### src/rtl/gen_regfile_sb.sv
// Parametrised register file (reg 0 hardwired to zero) with two bypassed read ports,
// one write port and a per-register pending scoreboard for RAW hazard detection.
module gen_regfile_sb #(
  parameter int XLEN = 32,
  parameter int NREG = 16,
  parameter int AW   = $clog2(NREG)
) (
  input  logic            clk,
  input  logic            rstn,
  input  logic [AW-1:0]   ra1,
  output logic [XLEN-1:0] rd1,
  output logic            busy1,
  input  logic [AW-1:0]   ra2,
  output logic [XLEN-1:0] rd2,
  output logic            busy2,
  input  logic            we,
  input  logic [AW-1:0]   wa,
  input  logic [XLEN-1:0] wd,
  input  logic            iss_valid,
  input  logic [AW-1:0]   iss_rd,
  input  logic            flush,
  output logic            any_busy
);

  logic [XLEN-1:0] r_regs [1:NREG-1];
  logic [XLEN-1:0] w_rf   [NREG];
  logic [NREG-1:0] r_pend;
  logic [NREG-1:0] w_pend_next;
  logic [NREG-1:1] w_wr_sel;
  logic            w_hit1;
  logic            w_hit2;

  genvar gi;
  generate
    for (gi = 0; gi < NREG; gi++) begin : g_reg
      if (gi == 0) begin : g_zero
        assign w_rf[gi]        = '0;
        assign w_pend_next[gi] = 1'b0;
      end else begin : g_live
        assign w_wr_sel[gi] = we && (wa == AW'(gi));
        assign w_rf[gi]     = r_regs[gi];

        // Flush beats issue; issue (younger producer) beats a same-cycle writeback.
        always_comb begin
          w_pend_next[gi] = r_pend[gi];
          if (flush)
            w_pend_next[gi] = 1'b0;
          else if (iss_valid && (iss_rd == AW'(gi)))
            w_pend_next[gi] = 1'b1;
          else if (w_wr_sel[gi])
            w_pend_next[gi] = 1'b0;
        end

        always_ff @(posedge clk or negedge rstn) begin
          if (!rstn)
            r_regs[gi] <= '0;
          else if (w_wr_sel[gi])
            r_regs[gi] <= wd;
        end
      end
    end
  endgenerate

  always_ff @(posedge clk or negedge rstn) begin
    if (!rstn)
      r_pend <= '0;
    else
      r_pend <= w_pend_next;
  end

  // A writeback to the address being read is forwarded and also resolves its hazard.
  assign w_hit1 = we && (wa == ra1);
  assign w_hit2 = we && (wa == ra2);

  always_comb begin
    rd1 = w_rf[ra1];
    if (ra1 == '0)
      rd1 = '0;
    else if (w_hit1)
      rd1 = wd;
  end

  always_comb begin
    rd2 = w_rf[ra2];
    if (ra2 == '0)
      rd2 = '0;
    else if (w_hit2)
      rd2 = wd;
  end

  assign busy1    = r_pend[ra1] & ~w_hit1;
  assign busy2    = r_pend[ra2] & ~w_hit2;
  assign any_busy = |r_pend;

endmodule

### config.mk
export PLATFORM = ihp-sg13g2
export DESIGN_NAME = gen_regfile_sb
export DESIGN_NICKNAME = d
export VERILOG_FILES = /design/src/rtl/gen_regfile_sb.sv
export SDC_FILE = /design/constraint.sdc
export NUM_CORES = 1
export LEC_CHECK = 0
export BUFFER_PORTS_ARGS = -buffer_cell sg13g2_buf_1
export CAP_MARGIN = 0
export CORE_MARGIN = 30
export CORE_UTILIZATION = 62
export DETAILED_ROUTE_END_ITERATION = 12
export PLACE_DENSITY = 0.79
export SLEW_MARGIN = 30
export SYNTH_ARGS = -nofsm -noshare
export SYNTH_HDL_FRONTEND = slang
export SYNTH_SLANG_ARGS = --single-unit
### constraint.sdc
create_clock -name clk -period 1.36 [get_ports clk]
set_clock_uncertainty 0.1 [all_clocks]
set_input_delay 0.136 -clock clk [delete_from_list [all_inputs] [get_ports clk]]
set_output_delay 0.136 -clock clk [all_outputs]
set_load 0.02 [all_outputs]
### ihp-sg13g2_excerpts/config.mk
# Some lines of ihp-sg13g2/config.mk
# The design's config.mk overrides what is set with ?=.
export DONT_USE_CELLS += \
sg13g2_lgcp_1 \
sg13g2_sighold \
sg13g2_slgcp_1 \
sg13g2_dfrbp_2
export IO_PLACER_V ?= Metal2
export IO_PLACER_H ?= Metal3
export MIN_ROUTING_LAYER    ?= Metal2
export MAX_ROUTING_LAYER    ?= Metal5
### ihp-sg13g2_excerpts/tech.lef
# Some lines of ihp-sg13g2/lef/sg13g2_tech.lef
LAYER Metal1
  TYPE ROUTING ;
  DIRECTION HORIZONTAL ;
  PITCH 0.42 ;
  WIDTH 0.16 ;
END Metal1
LAYER Metal2
  TYPE ROUTING ;
  DIRECTION VERTICAL ;
  PITCH 0.48 ;
  WIDTH 0.20 ;
END Metal2
LAYER Metal3
  TYPE ROUTING ;
  DIRECTION HORIZONTAL ;
  PITCH 0.42 ;
  WIDTH 0.20 ;
END Metal3
LAYER Metal4
  TYPE ROUTING ;
  DIRECTION VERTICAL ;
  PITCH 0.48 ;
  WIDTH 0.20 ;
END Metal4
LAYER Metal5
  TYPE ROUTING ;
  DIRECTION HORIZONTAL ;
  PITCH 0.42 ;
  WIDTH 0.20 ;
END Metal5
# Some lines of ihp-sg13g2/lef/sg13g2_stdcell.lef
SITE CoreSite
  CLASS CORE ;
  SIZE 0.48 BY 3.78 ;
END CoreSite
### ihp-sg13g2_excerpts/setRC.tcl
# Some lines of ihp-sg13g2/setRC.tcl
# Resistance in kohm and capacitance in pF, per um of wire. Final timing uses extracted values instead.
set_layer_rc -layer Metal2 -resistance 2.53519E-03 -capacitance 1.69121E-04
set_layer_rc -layer Metal3 -resistance 1.54329E-03 -capacitance 1.82832E-04
set_layer_rc -layer Metal4 -resistance 6.31424E-04 -capacitance 1.66454E-04
set_layer_rc -layer Metal5 -resistance 6.84051E-04 -capacitance 8.57431E-05
set_wire_rc -signal -resistance 2.07259E-03 -capacitance 1.73072E-04
set_wire_rc -clock -resistance 2.48603E-03 -capacitance 1.44812E-04
### ihp-sg13g2_excerpts/cells.lib
/* An excerpt, not the whole library; the values are those that the flow read. Cells: for some kinds
   of gate, the type with the most instances after synthesis of run 1. Some cells of the worst setup
   path after synthesis of run 1 are included. Some of that path's arcs have their delay table, with
   only the index points near the path's slews and loads. Where several tables fit an arc's edges,
   the slowest sets its delay; tables that set no delay on this path are left out. Other cells,
   attributes and tables are omitted. */
/* ihp-sg13g2/lib/sg13g2_stdcell_typ_1p20V_25C.lib */
library (sg13g2_stdcell_typ_1p20V_25C) {
  delay_model : table_lookup;
  capacitive_load_unit (1,pf);
  leakage_power_unit : "1pW";
  time_unit : "1ns";
  voltage_unit : "1V";
  input_threshold_pct_fall : 50;
  input_threshold_pct_rise : 50;
  nom_temperature : 25;
  nom_voltage : 1.2;
  output_threshold_pct_fall : 50;
  output_threshold_pct_rise : 50;
  slew_lower_threshold_pct_fall : 20;
  slew_lower_threshold_pct_rise : 20;
  slew_upper_threshold_pct_fall : 80;
  slew_upper_threshold_pct_rise : 80;
  operating_conditions (sg13g2_stdcell_typ_1p20V_25C) {
    process : 1;
    temperature : 25;
    voltage : 1.2;
  }
  lu_table_template (TIMING_DELAY_7x7ds1) {
    variable_1 : input_net_transition;
    variable_2 : total_output_net_capacitance;
  }
  cell (sg13g2_a221oi_1) {
    area : 14.5152;
    pin (Y) {
      direction : "output";
      function : "!((A1*A2)+(B1*B2)+C1)";
      max_capacitance : 0.3;
      timing () {
        related_pin : "B1";
        timing_sense : negative_unate;
        timing_type : combinational;
        when : "(A1 * !A2 * B2 * !C1)";
        cell_fall (TIMING_DELAY_7x7ds1) {
          index_1 ("0.0186, 0.0966, 0.174");
          index_2 ("0.001, 0.0234");
          values ( \
            "0.0456987, 0.140543", \
            "0.0772352, 0.182867", \
            "0.0973099, 0.22022" \
          );
        }
      }
    }
    pin (A1) {
      direction : "input";
      capacitance : 0.00296655;
    }
    pin (A2) {
      direction : "input";
      capacitance : 0.00300247;
    }
    pin (B1) {
      direction : "input";
      capacitance : 0.00292453;
    }
    pin (B2) {
      direction : "input";
      capacitance : 0.00302059;
    }
    pin (C1) {
      direction : "input";
      capacitance : 0.0028559;
    }
  }
  cell (sg13g2_buf_16) {
    area : 45.36;
    pin (X) {
      direction : "output";
      function : "A";
      max_capacitance : 4.8;
      timing () {
        related_pin : "A";
        timing_sense : positive_unate;
        timing_type : combinational;
        cell_fall (TIMING_DELAY_7x7ds1) {
          index_1 ("0.0186, 0.0966");
          index_2 ("0.001, 0.3744");
          values ( \
            "0.0631229, 0.12956", \
            "0.100157, 0.167888" \
          );
        }
      }
    }
    pin (A) {
      direction : "input";
      capacitance : 0.0170499;
    }
  }
  cell (sg13g2_buf_8) {
    area : 23.5872;
    cell_leakage_power : 692.69;
    pin (X) {
      direction : "output";
      function : "A";
      max_capacitance : 2.4;
    }
    pin (A) {
      direction : "input";
      capacitance : 0.00856578;
    }
  }
  cell (sg13g2_dfrbpq_1) {
    area : 48.9888;
    cell_leakage_power : 510.516;
    pin (Q) {
      direction : "output";
      function : "IQ";
      max_capacitance : 0.3;
    }
    pin (CLK) {
      direction : "input";
      capacitance : 0.00276968;
    }
    pin (D) {
      direction : "input";
      capacitance : 0.00141962;
    }
    pin (RESET_B) {
      direction : "input";
      capacitance : 0.00508666;
    }
    ff (IQ,IQN) {
      clear : "RESET_B'";
      clocked_on : "CLK";
      next_state : "D";
    }
  }
  cell (sg13g2_mux2_1) {
    area : 18.144;
    cell_leakage_power : 246.339;
    pin (X) {
      direction : "output";
      function : "(!S*A0)+(S*A1)";
      max_capacitance : 0.3;
    }
    pin (A0) {
      direction : "input";
      capacitance : 0.00278055;
    }
    pin (A1) {
      direction : "input";
      capacitance : 0.00288461;
    }
    pin (S) {
      direction : "input";
      capacitance : 0.00505031;
    }
  }
  cell (sg13g2_mux4_1) {
    area : 38.1024;
    pin (X) {
      direction : "output";
      function : "(A0*(!S0*!S1))+(A1*(S0*!S1))+(A2*(!S0*S1))+(A3*(S0*S1))";
      max_capacitance : 0.3;
      timing () {
        related_pin : "S0";
        timing_sense : negative_unate;
        timing_type : combinational;
        when : "(A2 * !A3 * S1)";
        cell_rise (TIMING_DELAY_7x7ds1) {
          index_1 ("0.0186, 0.0966");
          index_2 ("0.001, 0.0234");
          values ( \
            "0.175779, 0.256402", \
            "0.21308, 0.294029" \
          );
        }
      }
    }
    pin (A0) {
      direction : "input";
      capacitance : 0.0027824;
    }
    pin (A1) {
      direction : "input";
      capacitance : 0.00275974;
    }
    pin (A2) {
      direction : "input";
      capacitance : 0.00278105;
    }
    pin (A3) {
      direction : "input";
      capacitance : 0.00284281;
    }
    pin (S0) {
      direction : "input";
      capacitance : 0.00824878;
    }
    pin (S1) {
      direction : "input";
      capacitance : 0.00501805;
    }
  }
  cell (sg13g2_nand2b_1) {
    area : 9.072;
    pin (Y) {
      direction : "output";
      function : "!(!A_N*B)";
      max_capacitance : 0.3;
      timing () {
        related_pin : "A_N";
        timing_sense : positive_unate;
        timing_type : combinational;
        cell_rise (TIMING_DELAY_7x7ds1) {
          index_1 ("0.0186, 0.0966");
          index_2 ("0.001, 0.0234");
          values ( \
            "0.0520899, 0.117563", \
            "0.0854411, 0.151485" \
          );
        }
      }
    }
    pin (A_N) {
      direction : "input";
      capacitance : 0.00224218;
    }
    pin (B) {
      direction : "input";
      capacitance : 0.00302537;
    }
  }
  cell (sg13g2_nor2_1) {
    area : 7.2576;
    cell_leakage_power : 82.9235;
    pin (Y) {
      direction : "output";
      function : "!(A+B)";
      max_capacitance : 0.3;
    }
    pin (A) {
      direction : "input";
      capacitance : 0.00304068;
    }
    pin (B) {
      direction : "input";
      capacitance : 0.00291906;
    }
  }
  cell (sg13g2_nor3_1) {
    area : 9.072;
    pin (Y) {
      direction : "output";
      function : "!(A+B+C)";
      max_capacitance : 0.3;
      timing () {
        related_pin : "A";
        timing_sense : negative_unate;
        timing_type : combinational;
        cell_rise (TIMING_DELAY_7x7ds1) {
          index_1 ("0.0186, 0.0966, 0.174");
          index_2 ("0.001, 0.0234, 0.039");
          values ( \
            "0.0767666, 0.275602, 0.412142", \
            "0.10234, 0.302984, 0.439952", \
            "0.117871, 0.324683, 0.461865" \
          );
        }
      }
    }
    pin (A) {
      direction : "input";
      capacitance : 0.00301098;
    }
    pin (B) {
      direction : "input";
      capacitance : 0.00302226;
    }
    pin (C) {
      direction : "input";
      capacitance : 0.00289876;
    }
  }
  cell (sg13g2_or2_1) {
    area : 9.072;
    cell_leakage_power : 114.895;
    pin (X) {
      direction : "output";
      function : "(A+B)";
      max_capacitance : 0.3;
    }
    pin (A) {
      direction : "input";
      capacitance : 0.00246875;
    }
    pin (B) {
      direction : "input";
      capacitance : 0.00229712;
    }
  }
}
* After elaboration in Yosys (flattened, before gate mapping)
Index checks and enable logic that the tools add are counted.
Word-level totals: flip-flop bits (word level) 495, output and inout bits 67, logic and storage cells 181
Cells by class: magnitude comparators 4, equality and inequality tests 32, muxes and demuxes 59, bitwise logic cells 6, reductions and logical operators 50
Operators with widths (count):
- $bmux 32 s4 | 2
- $mux 32 | 8
- $eq 4x4->1 const B | 16
- $mux 1 | 47
- $reduce_bool 3->1 | 15
- $eq 4x3->1 const B | 8
- $logic_and 1x1->1 | 32
- $eq 4x2->1 const B | 4
- $reduce_or 15->1 | 1
- $ge 5x5->1 const B | 2
- $lt 4x5->1 const B | 2
- $not 4->5 | 2
- $bmux 1 s4 | 2
- $eq 4x1->1 const B | 2
- $eq 4x4->1 | 2
- $logic_not 4->1 | 2
- $and 1x1->1 | 2
- $not 1->1 | 2

* Longest topological paths before layout
Gate-level depths: netlist of run 1.
depth after elaboration 6, mapped depth 9

* Worst setup path before layout of run 1
Ideal clock, no wire load.
path type input -> output, start point in ra1[0], end point out rd1[30], arrival 1.028 ns, slack 0.096 ns, stages 8, path buffers 4, cell sequence buf_8 -> buf_16 -> buf_16 -> buf_16 -> mux4_1 -> nand2b_1 -> a221oi_1 -> nor3_1
Between the ends: word-level cells in the longest chain between the ends 6
Ends and longest elaborated chain:
- start, declared | line 10 | input logic [AW-1:0] ra1,
- $not 4->5 (implied by the code) | line 76 | rd1 = w_rf[ra1];
- $bmux 32 s4 | line 76
- $mux 32 (implied by the code) (2 in a row) | line 76
- $mux 32 | line 79 | else if (w_hit1)
- $mux 32 (*) | line 77 | if (ra1 == '0)
- end, declared | line 11 | output logic [XLEN-1:0] rd1,
Mark *: on every way between the ends. The rest lies on a longest branch, timed or not. The select of a mux whose other input is x is not followed.

* Worst setup path after layout of run 1
start point reg r_regs[403] in the netlist's numbering, end point out rd1[19]
Between the ends: word-level cells in the longest chain between the ends 5
Ends and longest elaborated chain:
- start, declared | line 25 | logic [XLEN-1:0] r_regs [1:NREG-1];
- start signal, assigned by index | line 58 | r_regs[gi] <= wd;
- $bmux 32 s4 | line 76
- $mux 32 (implied by the code) (2 in a row) | line 76
- $mux 32 | line 79
- $mux 32 | line 77
Every way passes these cells. The select of a mux whose other input is x is not followed.

* The excerpt's cells in the synthesized netlist of run 1
Cells by type:
- mux2_1 | count 671, area 12174.6 µm²
- dfrbpq_1 | count 495, area 24249.5 µm²
- mux4_1 | count 138, area 5258.1 µm²
- buf_8 | count 101, area 2382.3 µm²
- or2_1 | count 90, area 816.5 µm²
- nor2_1 | count 80, area 580.6 µm²
- a221oi_1 | count 65, area 943.5 µm²
- nor3_1 | count 40, area 362.9 µm²
- buf_16 | count 28, area 1270.1 µm²
- nand2b_1 | count 17, area 154.2 µm²
- types not in the excerpt (21) | count 529, area 5372.9 µm²
- total | count 2254, area 53565.2 µm²

* Worst setup path after synthesis of run 1, arc by arc
Ideal clock, no wire load.
Launch: path type input -> output, input arrival 0.1360 ns
Arc by arc:
- buf_8 | arc A to X, transitions fall to fall, input slew 0.0000 ns, output load 0.0240 pF, cell delay 0.0623 ns
- buf_16 | arc A to X, transitions fall to fall, input slew 0.0240 ns, output load 0.0949 pF, cell delay 0.0824 ns
- buf_16 | arc A to X, transitions fall to fall, input slew 0.0337 ns, output load 0.1172 pF, cell delay 0.0910 ns
- buf_16 | arc A to X, transitions fall to fall, input slew 0.0380 ns, output load 0.0667 pF, cell delay 0.0841 ns
- mux4_1 | arc S0 to X, transitions fall to rise, input slew 0.0289 ns, output load 0.0023 pF, cell delay 0.1853 ns
- nand2b_1 | arc A_N to Y, transitions rise to rise, input slew 0.0326 ns, output load 0.0029 pF, cell delay 0.0637 ns
- a221oi_1 | arc B1 to Y, transitions rise to fall, input slew 0.0345 ns, output load 0.0030 pF, cell delay 0.0610 ns
- nor3_1 | arc A to Y, transitions fall to rise, input slew 0.0676 ns, output load 0.0200 pF, cell delay 0.2625 ns
At the end point: arrival 1.0282 ns, required time 1.1240 ns, slack 0.0958 ns

==> flow_summary.toml, run 1 <==
[pwr]
leakage_uw = 1.978
total_power_uw = 49050
ir_worst_vdd_mv = 13.36
power_density_nw_per_um2 = 730.4

[detailed_routing]
routed-via-count = 25860
metal3_length_um = 69380
first_iter_violations = 3082
drt-pass1-iter-count = 8
drc = 0
wl_per_cell_um = 55.91
route.detailed.vias_per_inst = 8.641
postRouteAntennaNets = 0
metal4WireLength_um = 24560
metal2_length_um = 71620
routed_wl_um = 167300

[clock_tree]
cts.sinks = 495
path_clk_slew_ns = 0.03
max-clock-path-buffers = 3
clkLatencyLatePin_ns = 0.33
root_buffer = "buf_16"
cts_tree = "done"
numCtsBuffers = 79
cts_max_level = 4

[sta]
fmax_ghz = 0.5567
slew_viol_final = 0
whs_ns = 0.06031
tightest_slew_ns = 0.3633
hold_viol = 0
rsz0062_at_grt = "true"
relSlewSlack = 0.8551
setup_viol = 78
period_minus_slack_ns = 1.796
fin_ws_ns = -0.4362
finalCritPeriodShare = 1.321
drv_fanout = 1

[critical_path]
cp-endpoint = "rd1[19]"
r2r_start = "r_pend[9]$_DFFE_PN0P_"
crit_required_ns = 1.12
cp-end-kind = "output pin"
crit_arrival_ns = 1.56
worst-path-max-fanout = 3
reg2reg_slack_ns = 0.35
reg2reg_depth = 3
r2r-end = "r_pend[9]$_DFFE_PN0P_"
setup.worst_path.start = "r_regs[403]$_DFFE_PN0P_"
crit_path_start_kind = "flop"
path_class = "reg2out"

[synth]
netlist_instances = 2254
synth_cell_type_count = 31
synth_nets = 2307
synth_area_um2 = 53570
synth_comb_area_leader = "multiplexers"
synth-seq-area-share = 0.4527
synth_compound_area_frac = 0.04337
synthTopCellsByArea = "dfrbpq_1 (45%), mux2_1 (23%), mux4_1 (9.8%)"
synth-simple-area-share = 0.07842
synthFlopType = "dfrbpq_1"
yosys.area.top_type = "dfrbpq_1"
ys_ff_latch = 495
synth_mux_area_frac = 0.3254
ys_warn_count = 1
synth_xor_area_frac = 0.002168
synth_area_per_cell_um2 = 23.77
synth_top_area_frac = 0.4527

[floorplanning]
pin_count = 120
die_h_um = 353.9
die_w_um = 353.9
tap_cells = 0
core_um2 = 85360
dieArea_um2 = 125300
start_util = 0.6275
placementRows = 77

[grt]
grt_pass1_wl_um = 216400
antenna_found_initial = 7
grt_max_degree = 17
grtUsageTotal = 0.1525
grt_pass1_vias = 24130
overflow = 0

[layout]
fin_area_um2 = 67150
final_common_cell = "mux2_1"
area_growth_pct = 25.36
drive_above_1_share = 0.3136
layout_common_cells = "mux2_1 (669), buf_1 (407), dfrbpq_1 (284), dfrbpq_2 (211), buf_8 (200)"
nNetsFinal = 3043

[placement]
place_hpwl_um = 99660
dp_slack_ns = -0.5603
io_buffer_count = 119
gp_congestion = 0.5163
placed_area_um2 = 57960

[status]
violations = "max-fanout violations, negative setup slack"
outcome = "complete, but fails checks"

[worst_hold_path]
min_from = "wd[9]"
holdCritPathClass = "in2reg"

[job]
cap_violations = 0
area by class of cell:
cell class                      instances  area [um^2]
Inverter                                6        32.66
Sequential cell                       495        24630
Fill cell                            2468        18210
Clock buffer                           81         3674
Multi-Input combinational cell       1471        24580
Antenna cell                            2        10.89
Timing Repair Buffer                  937        14210
Clock inverter                          1        5.443
state kept, by name, indices dropped and copies added, names as in the netlist:
name,count
r_pend,15
r_regs,480
metal layers:
metal	vias up	global-route usage	part of all wire
Metal1	10380	-	-
Metal2	12630	0.3582	0.43
Metal3	2714	0.2387	0.41
Metal4	140	0.02525	0.15
Metal5	-	0.001913	0.011
worst min-delay path by stage:
stage | to | slack, ns | depth (start not counted)
global route | r_regs[290]$_DFFE_PN0P_ | 0.02 | 2
detailed placement | r_regs[267]$_DFFE_PN0P_ | 0.22 | 1
floorplan | r_pend[10]$_DFFE_PN0P_ | 0.13 | 0
finish | r_regs[105]$_DFFE_PN0P_ | 0.06 | 2
global placement | r_regs[134]$_DFFE_PN0P_ | 0.22 | 1
CTS | r_regs[169]$_DFFE_PN0P_ | 0.01 | 2
cell usage after synthesis (all sizes together) (17+ instances only):
master,n
a21oi,73
a221oi,65
a22oi,36
buf,282
dfrbpq,495
mux2,671
mux4,138
nand2,80
nand2b,17
nand3,34
nand4,32
nor2,80
nor2b,20
nor3,44
nor4,35
o21ai,36
or2,90
where the power goes:
group / internal (uW) / switching, uW
clock network: 8660 / 4750
logic: 5300 / 4060
registers: 24200 / 2070
total: 38200 / 10900
cell families (layout without fill, tap and decap cells):
family | after synthesis | count (layout)
simple gates | 444 | 444
buf+inv | 288 | 1025
mux | 809 | 809
flops | 495 | 495
xor+xnor | 8 | 8
compound gates | 210 | 210
other cells | 0 | 2
what timing repair did:
| item | 4_1_cts | 5_1_grt |
|---|---|---|
| hold buffers | 16 | 0 |
| endpoints found under the hold margin | 31 | 0 |
| setup endpoints to repair | 67 | 67 |
| setup buffers | 122 | 59 |
| gates resized for setup | 460 | 204 |
| gates cloned | 0 | 0 |
| pin swaps | 206 | 152 |
stage by stage:
step	TNS (ns)	utilization	cells
floorplan	0	-	2254
global placement	-56.70	0.6789	2725
detailed placement	-67.42	0.6789	2726
CTS	-12.36	0.7675	2939
global route	-20.43	0.7867	2993
finish	-15.42	0.7867	2993
critical path: stages (launching register included):
cell and delay, ns:
dfrbpq_2 0.21, mux2_1 0.13, a22oi_1 0.12, o21ai_1 0.18, nand4_1 0.32, a21oi_2 0.14
buf_2 0.13
(Power assumes the default switching activity.)
==> run 2: changes to the inputs <==
--- a/config.mk
+++ b/config.mk
@@ -5,12 +5,14 @@
 export SDC_FILE = /design/constraint.sdc
 export NUM_CORES = 1
 export LEC_CHECK = 0
+export ABC_AREA = 1
 export BUFFER_PORTS_ARGS = -buffer_cell sg13g2_buf_1
 export CAP_MARGIN = 0
 export CORE_MARGIN = 30
 export CORE_UTILIZATION = 62
 export DETAILED_ROUTE_END_ITERATION = 12
 export PLACE_DENSITY = 0.79
+export SKIP_CTS_REPAIR_TIMING = 1
 export SLEW_MARGIN = 30
 export SYNTH_ARGS = -nofsm -noshare
 export SYNTH_HDL_FRONTEND = slang
==> run 2 against run 1 <==
  * Routed wire length grew 4.7%
  * The run still ends with max-fanout violations, negative setup slack unresolved
  * Die area up 3.3%
  * Critical path type is now in2out
  * Fmax increased by 11%
  * Core utilization is 0.45 points lower
  * Via count is 33% higher
  * Power fell by 4.3%
  * Clock power about the same
==> flow_summary.toml, run 2 <==
[synth]
synth_area_um2 = 55720
synth_area_per_cell_um2 = 14.22
synth_nets = 3970
ys_warn_count = 1
synth_cell_type_count = 31
synth-seq-area-share = 0.4352
ys_ff_latch = 495
synth_top_area_frac = 0.4352
netlist_instances = 3917
synthTopCellsByArea = "dfrbpq_1 (44%), nand2_1 (12%), o21ai_1 (12%)"
synthFlopType = "dfrbpq_1"
yosysMostFrequentCell = "nand2_1"
synth_commonest_cells = "nand2_1 (938), o21ai_1 (736), dfrbpq_1 (495)"
yosys.area.top_type = "dfrbpq_1"

[floorplanning]
placementRows = 79
dieArea_um2 = 129400
core_um2 = 89440
pin_count = 120
start_util = 0.6230
die_w_um = 359.8
tap_cells = 0
die_h_um = 359.8

[critical_path]
reg2reg_slack_ns = 0.41
path_class = "in2out"
crit_arrival_ns = 1.38
crit_required_ns = 1.12
crit_path_start_kind = "input pin"
cp-end-kind = "output pin"
worst_path_max_delay_cell = "buf_2"
path_cells = "buf_16 > buf_16 > inv_16 > buf_16 > buf_1 > buf_2 > nand2_1 > nand3_1 > nand3_1 > nand2_1 > nand2_2 > nand2_2 > a21oi_2 > buf_8"
worst-path-max-fanout = 8
cpLargestDelayFamily = "buffers and inverters"
crit_buf_inv = 7
cp_common_cell = "buf_16"
max_stage_delay_ns = 0.18

[sta]
fin_ws_ns = -0.2569
relSlewSlack = 0.8522
slew_viol_final = 0
period_minus_slack_ns = 1.617
rsz0062_at_grt = "true"
hold_viol = 0
setup_viol = 69
drv_fanout = 1
tightest_slew_ns = 0.3705
fin_setup_tns_ns = -10.05
finalCritPeriodShare = 1.189
fmax_ghz = 0.6185

[grt]
overflow = 0
grtUsageTotal = 0.1507
grt_pass1_wl_um = 222800
grt_pass1_vias = 29530
antenna_found_initial = 0
grt_max_degree = 17

[layout]
layout_common_cells = "nand2_1 (802), o21ai_1 (736), buf_1 (424), dfrbpq_1 (367), a21oi_1 (314)"
reg_top3 = "r_regs: 480 flops, r_pend: 15 flops"
final_common_cell = "nand2_1"
num_antenna_cells = 0
nFillCells = 3209
multi_input_area_um2 = 25290
regArea_um2 = 24480
drive_above_1_share = 0.2791
area_growth_pct = 25.55
fin_area_um2 = 69960
largest_reg_flops = 480
top_register = "r_regs"
nNetsFinal = 4706

[job]
cap_violations = 0

[placement]
dp_slack_ns = -0.5166
gp_congestion = 0.6087
placed_area_um2 = 59570
io_buffer_count = 119
place_hpwl_um = 116800

[clock_tree]
clkLatencyLatePin_ns = 0.33
path_clk_slew_ns = 0.02
max-clock-path-buffers = 3
cts_tree = "done"
cts_max_level = 4
cts.sinks = 495
root_buffer = "buf_16"
numCtsBuffers = 79

[detailed_routing]
drc = 0
postRouteAntennaNets = 0
wl_per_cell_um = 37.64
route.detailed.vias_per_inst = 7.396
first_iter_violations = 3663
routed_wl_um = 175200
drt-pass1-iter-count = 5
routed-via-count = 34420

[status]
violations = "max-fanout violations, negative setup slack"
outcome = "complete, but fails checks"

[pwr]
ir_worst_vdd_mv = 15.33
leakage_uw = 1.968
power_density_nw_per_um2 = 670.8

[worst_hold_path]
holdCritPathClass = "in2async"
run 2: cell types whose count changed after synthesis, sizes merged, moves of 180 or more:
cell	previous run	this run
nand2	80	957
mux2	671	0
o21ai	36	736
a21oi	73	477
inv	6	261
nand3	34	214
run 2: cell type report:
| cell class | count | area share |
|---|---|---|
| Clock buffer | 81 | 0.05252 |
| Clock inverter | 1 | 0.00007781 |
| Multi-Input combinational cell | 2792 | 0.3615 |
| Timing Repair Buffer | 1024 | 0.2105 |
| Inverter | 261 | 0.02544 |
| Sequential cell | 495 | 0.3500 |
run 2: cells by family after synthesis:
group / share of synthesized area
AO/OA/AOI/OAI: 0.2115
XOR/XNOR: 0.001042
buffers and inverters: 0.1406
flip-flops: 0.4352
AND/OR/NAND/NOR: 0.2117
run 2: layer usage:
metal | GRT usage | wire length, um | share of wire | vias to the layer above
Metal1 | - | - | - | 14850
Metal2 | 0.3423 | 73110 | 0.42 | 16130
Metal3 | 0.2550 | 75300 | 0.43 | 3283
Metal4 | 0.01216 | 25170 | 0.14 | 158
Metal5 | 0.002121 | 1587 | 0.0091 | -
run 2: power by group:
| part | internal [uW] | switching (uW) |
|---|---|---|
| clock network | 8660 | 4690 |
| logic | 3540 | 4730 |
| registers | 23700 | 1650 |
| total | 35900 | 11100 |
run 2: final timing paths:
check                                   startpoint                       to  depth (start not counted)
min                                           rstn   r_regs[13]$_DFFE_PN0P_                          3
min in group clk                            wd[20]   r_regs[52]$_DFFE_PN0P_                          3
max in group asynchronous                     rstn  r_regs[157]$_DFFE_PN0P_                          5
max reg2reg                  r_pend[8]$_DFFE_PN0P_    r_pend[8]$_DFFE_PN0P_                          3
min reg2reg                r_regs[159]$_DFFE_PN0P_  r_regs[159]$_DFFE_PN0P_                          2
max                                         ra2[0]                  rd2[19]                         14
run 2: worst reg2reg max path, delay by kind of cell, from the launching register on:
| kind | cells | stage delay [ns] |
|---|---|---|
| compound gates | 1 | 0.07 |
| flops | 1 | 0.21 |
| buf+inv | 1 | 0.39 |
| simple gates | 1 | 0.07 |
run 2: through the flow:
step / power [uW] / instances / hold WS, ns / util
CTS: 44350 / 4518 / -0.1318 / 0.7071
floorplan: 28750 / 3917 / 0.1330 / -
global placement: 30970 / 4433 / 0.1756 / 0.6657
global route: 48000 / 4654 / 0.01084 / 0.7821
finish: 46930 / 4654 / 0.08301 / 0.7821
detailed placement: 31230 / 4436 / 0.1810 / 0.6660
==> run 3: changes to the inputs <==
--- a/config.mk
+++ b/config.mk
@@ -10,9 +10,10 @@
 export CAP_MARGIN = 0
 export CORE_MARGIN = 30
 export CORE_UTILIZATION = 62
+export CTS_CLUSTER_DIAMETER = 30
 export DETAILED_ROUTE_END_ITERATION = 12
+export MAX_ROUTING_LAYER = Metal4
 export PLACE_DENSITY = 0.79
-export SKIP_CTS_REPAIR_TIMING = 1
 export SLEW_MARGIN = 30
 export SYNTH_ARGS = -nofsm -noshare
 export SYNTH_HDL_FRONTEND = slang
==> run 3 against run 2 <==
  * The flow still finishes with violations (max-fanout violations, negative setup slack)
  * Clock power is 130% higher
  * Clock-buffer cell count up 134
  * Global-route usage up 13 points
  * Via count grew 19%
  * Critical path type is now reg2out
==> flow_summary.toml, run 3 (same netlist as run 2, synthesis figures left out) <==
[sta]
fmax_ghz = 0.5451
slew_viol_final = 0
rsz0062_at_grt = "true"
period_minus_slack_ns = 1.835
relSlewSlack = 0.8464
drv_fanout = 1
tightest_slew_ns = 0.3851
setup_viol = 88
fin_ws_ns = -0.4746
finalCritPeriodShare = 1.349
hold_viol = 0

[detailed_routing]
first_iter_violations = 7139
routed-via-count = 41000
drc = 0
wl_per_cell_um = 47.52
drt-pass1-iter-count = 9
route.detailed.vias_per_inst = 8.307
routed_wl_um = 234600
postRouteAntennaNets = 0

[pwr]
ir_worst_vdd_mv = 24.89
power_density_nw_per_um2 = 857.5
total_power_uw = 66390
leakage_uw = 1.798

[clock_tree]
numCtsBuffers = 185
cts.sinks = 495
cts_max_level = 5
path_clk_slew_ns = 0.02
clkLatencyLatePin_ns = 0.41
cts_tree = "done"
root_buffer = "buf_16"
max-clock-path-buffers = 4

[placement]
io_buffer_count = 119
gp_congestion = 0.7662
placed_area_um2 = 59570
place_hpwl_um = 116800

[floorplanning]
core_um2 = 89440
dieArea_um2 = 129400
die_w_um = 359.8
placementRows = 79
die_h_um = 359.8
start_util = 0.6230
pin_count = 120
tap_cells = 0

[layout]
multi_input_area_um2 = 25890
final_util = 0.8656
layout_common_cells = "nand2_1 (738), o21ai_1 (736), buf_1 (484), dfrbpq_1 (306), a21oi_1 (265)"
largest_reg_flops = 480
top_register = "r_regs"
reg_top3 = "r_regs: 480 flops, r_pend: 15 flops"
final_common_cell = "nand2_1"
nFillCells = 2237
nNetsFinal = 4886
area_growth_pct = 38.95
fin_area_um2 = 77420
num_antenna_cells = 0
regArea_um2 = 24590
drive_above_1_share = 0.3479

[worst_hold_path]
min_from = "wd[25]"
holdCritPathClass = "in2reg"

[critical_path]
max_stage_delay_ns = 0.29
r2r-end = "r_pend[9]$_DFFE_PN0P_"
path_cells = "nor2_1 > nor3_2 > nor3_1 > nor3_2 > nor2_2 > nor2_2 > buf_8"
crit_arrival_ns = 1.60
crit_buf_inv = 1
cp-end-kind = "output pin"
crit_path_start_kind = "flop"
reg2reg_depth = 3
worst_path_max_delay_cell = "nor3_2"
reg2reg_slack_ns = 0.38
path_class = "reg2out"
setup.worst_path.start = "r_regs[58]$_DFFE_PN0P_"
worst-path-max-fanout = 3
r2r_start = "r_pend[9]$_DFFE_PN0P_"
cp_num_cells = 7
cp-endpoint = "rd1[26]"
cpLargestDelayFamily = "simple AND/OR/NAND/NOR gates"
crit_required_ns = 1.12

[grt]
antenna_found_initial = 0
overflow = 0
grt_pass1_wl_um = 298200
grtUsageTotal = 0.2818
grt_pass1_vias = 35040
grt_max_degree = 17

[status]
violations = "max-fanout violations, negative setup slack"
outcome = "complete, but fails checks"

[job]
cap_violations = 0
[run 3: metal layers]
| metal | wire [um] | global-route usage |
|---|---|---|
| Metal2 | 86790 | 0.4908 |
| Metal4 | 55330 | 0.05728 |
| Metal3 | 92450 | 0.2940 |
| Metal5 | 0 | - |
[run 3: layout make-up]
| cell class | count | area share |
|---|---|---|
| Clock buffer | 215 | 0.1209 |
| Multi-Input combinational cell | 2792 | 0.3344 |
| Inverter | 261 | 0.02531 |
| Sequential cell | 495 | 0.3176 |
| Timing Repair Buffer | 1098 | 0.1952 |
| Clock inverter | 75 | 0.006538 |
[run 3: worst register-to-register path, stage by stage, from the launching register on]
cell           delay [ns]
dfrbpq_1             0.23
nand2_1              0.09
a21oi_1              0.07
dlygate4sd3_1        0.38
[run 3: what timing repair did]
item                                    in CTS  in global routing
endpoints found under the setup margin      67                 70
resized for setup                          853                363
pin swaps                                  282                260
setup buffers                              130                 63
hold buffers                                38                  1
endpoints found under the hold margin      102                  3
[run 3: how the worst min path moves through the flow]
stage,end,slack (ns),depth (start not counted)
after floorplan,r_pend[10]$_DFFE_PN0P_,0.13,0
after global placement,r_regs[322]$_DFFE_PN0P_,0.18,2
after detailed placement,r_regs[456]$_DFFE_PN0P_,0.18,2
after CTS,r_regs[317]$_DFFE_PN0P_,0.007,3
after global routing,r_regs[313]$_DFFE_PN0P_,0.05,3
final,r_regs[313]$_DFFE_PN0P_,0.13,3
[run 3: power by group]
group	internal, uW	switching, uW
combinational	3770	6000
sequential	23800	2050
clock	22200	8590
[run 3: through the flow]
stage / setup WS, ns / hold slack, ns / TNS [ns] / cells
after floorplan: 0.1978 / 0.1330 / 0 / 3917
after global placement: -0.4945 / 0.1756 / -25.84 / 4433
after detailed placement: -0.5166 / 0.1810 / -33.96 / 4436
after CTS: -0.2494 / 0.006989 / -8.465 / 4879
after global routing: -0.5111 / 0.05287 / -19.68 / 4936
final: -0.4746 / 0.1260 / -16.09 / 4936
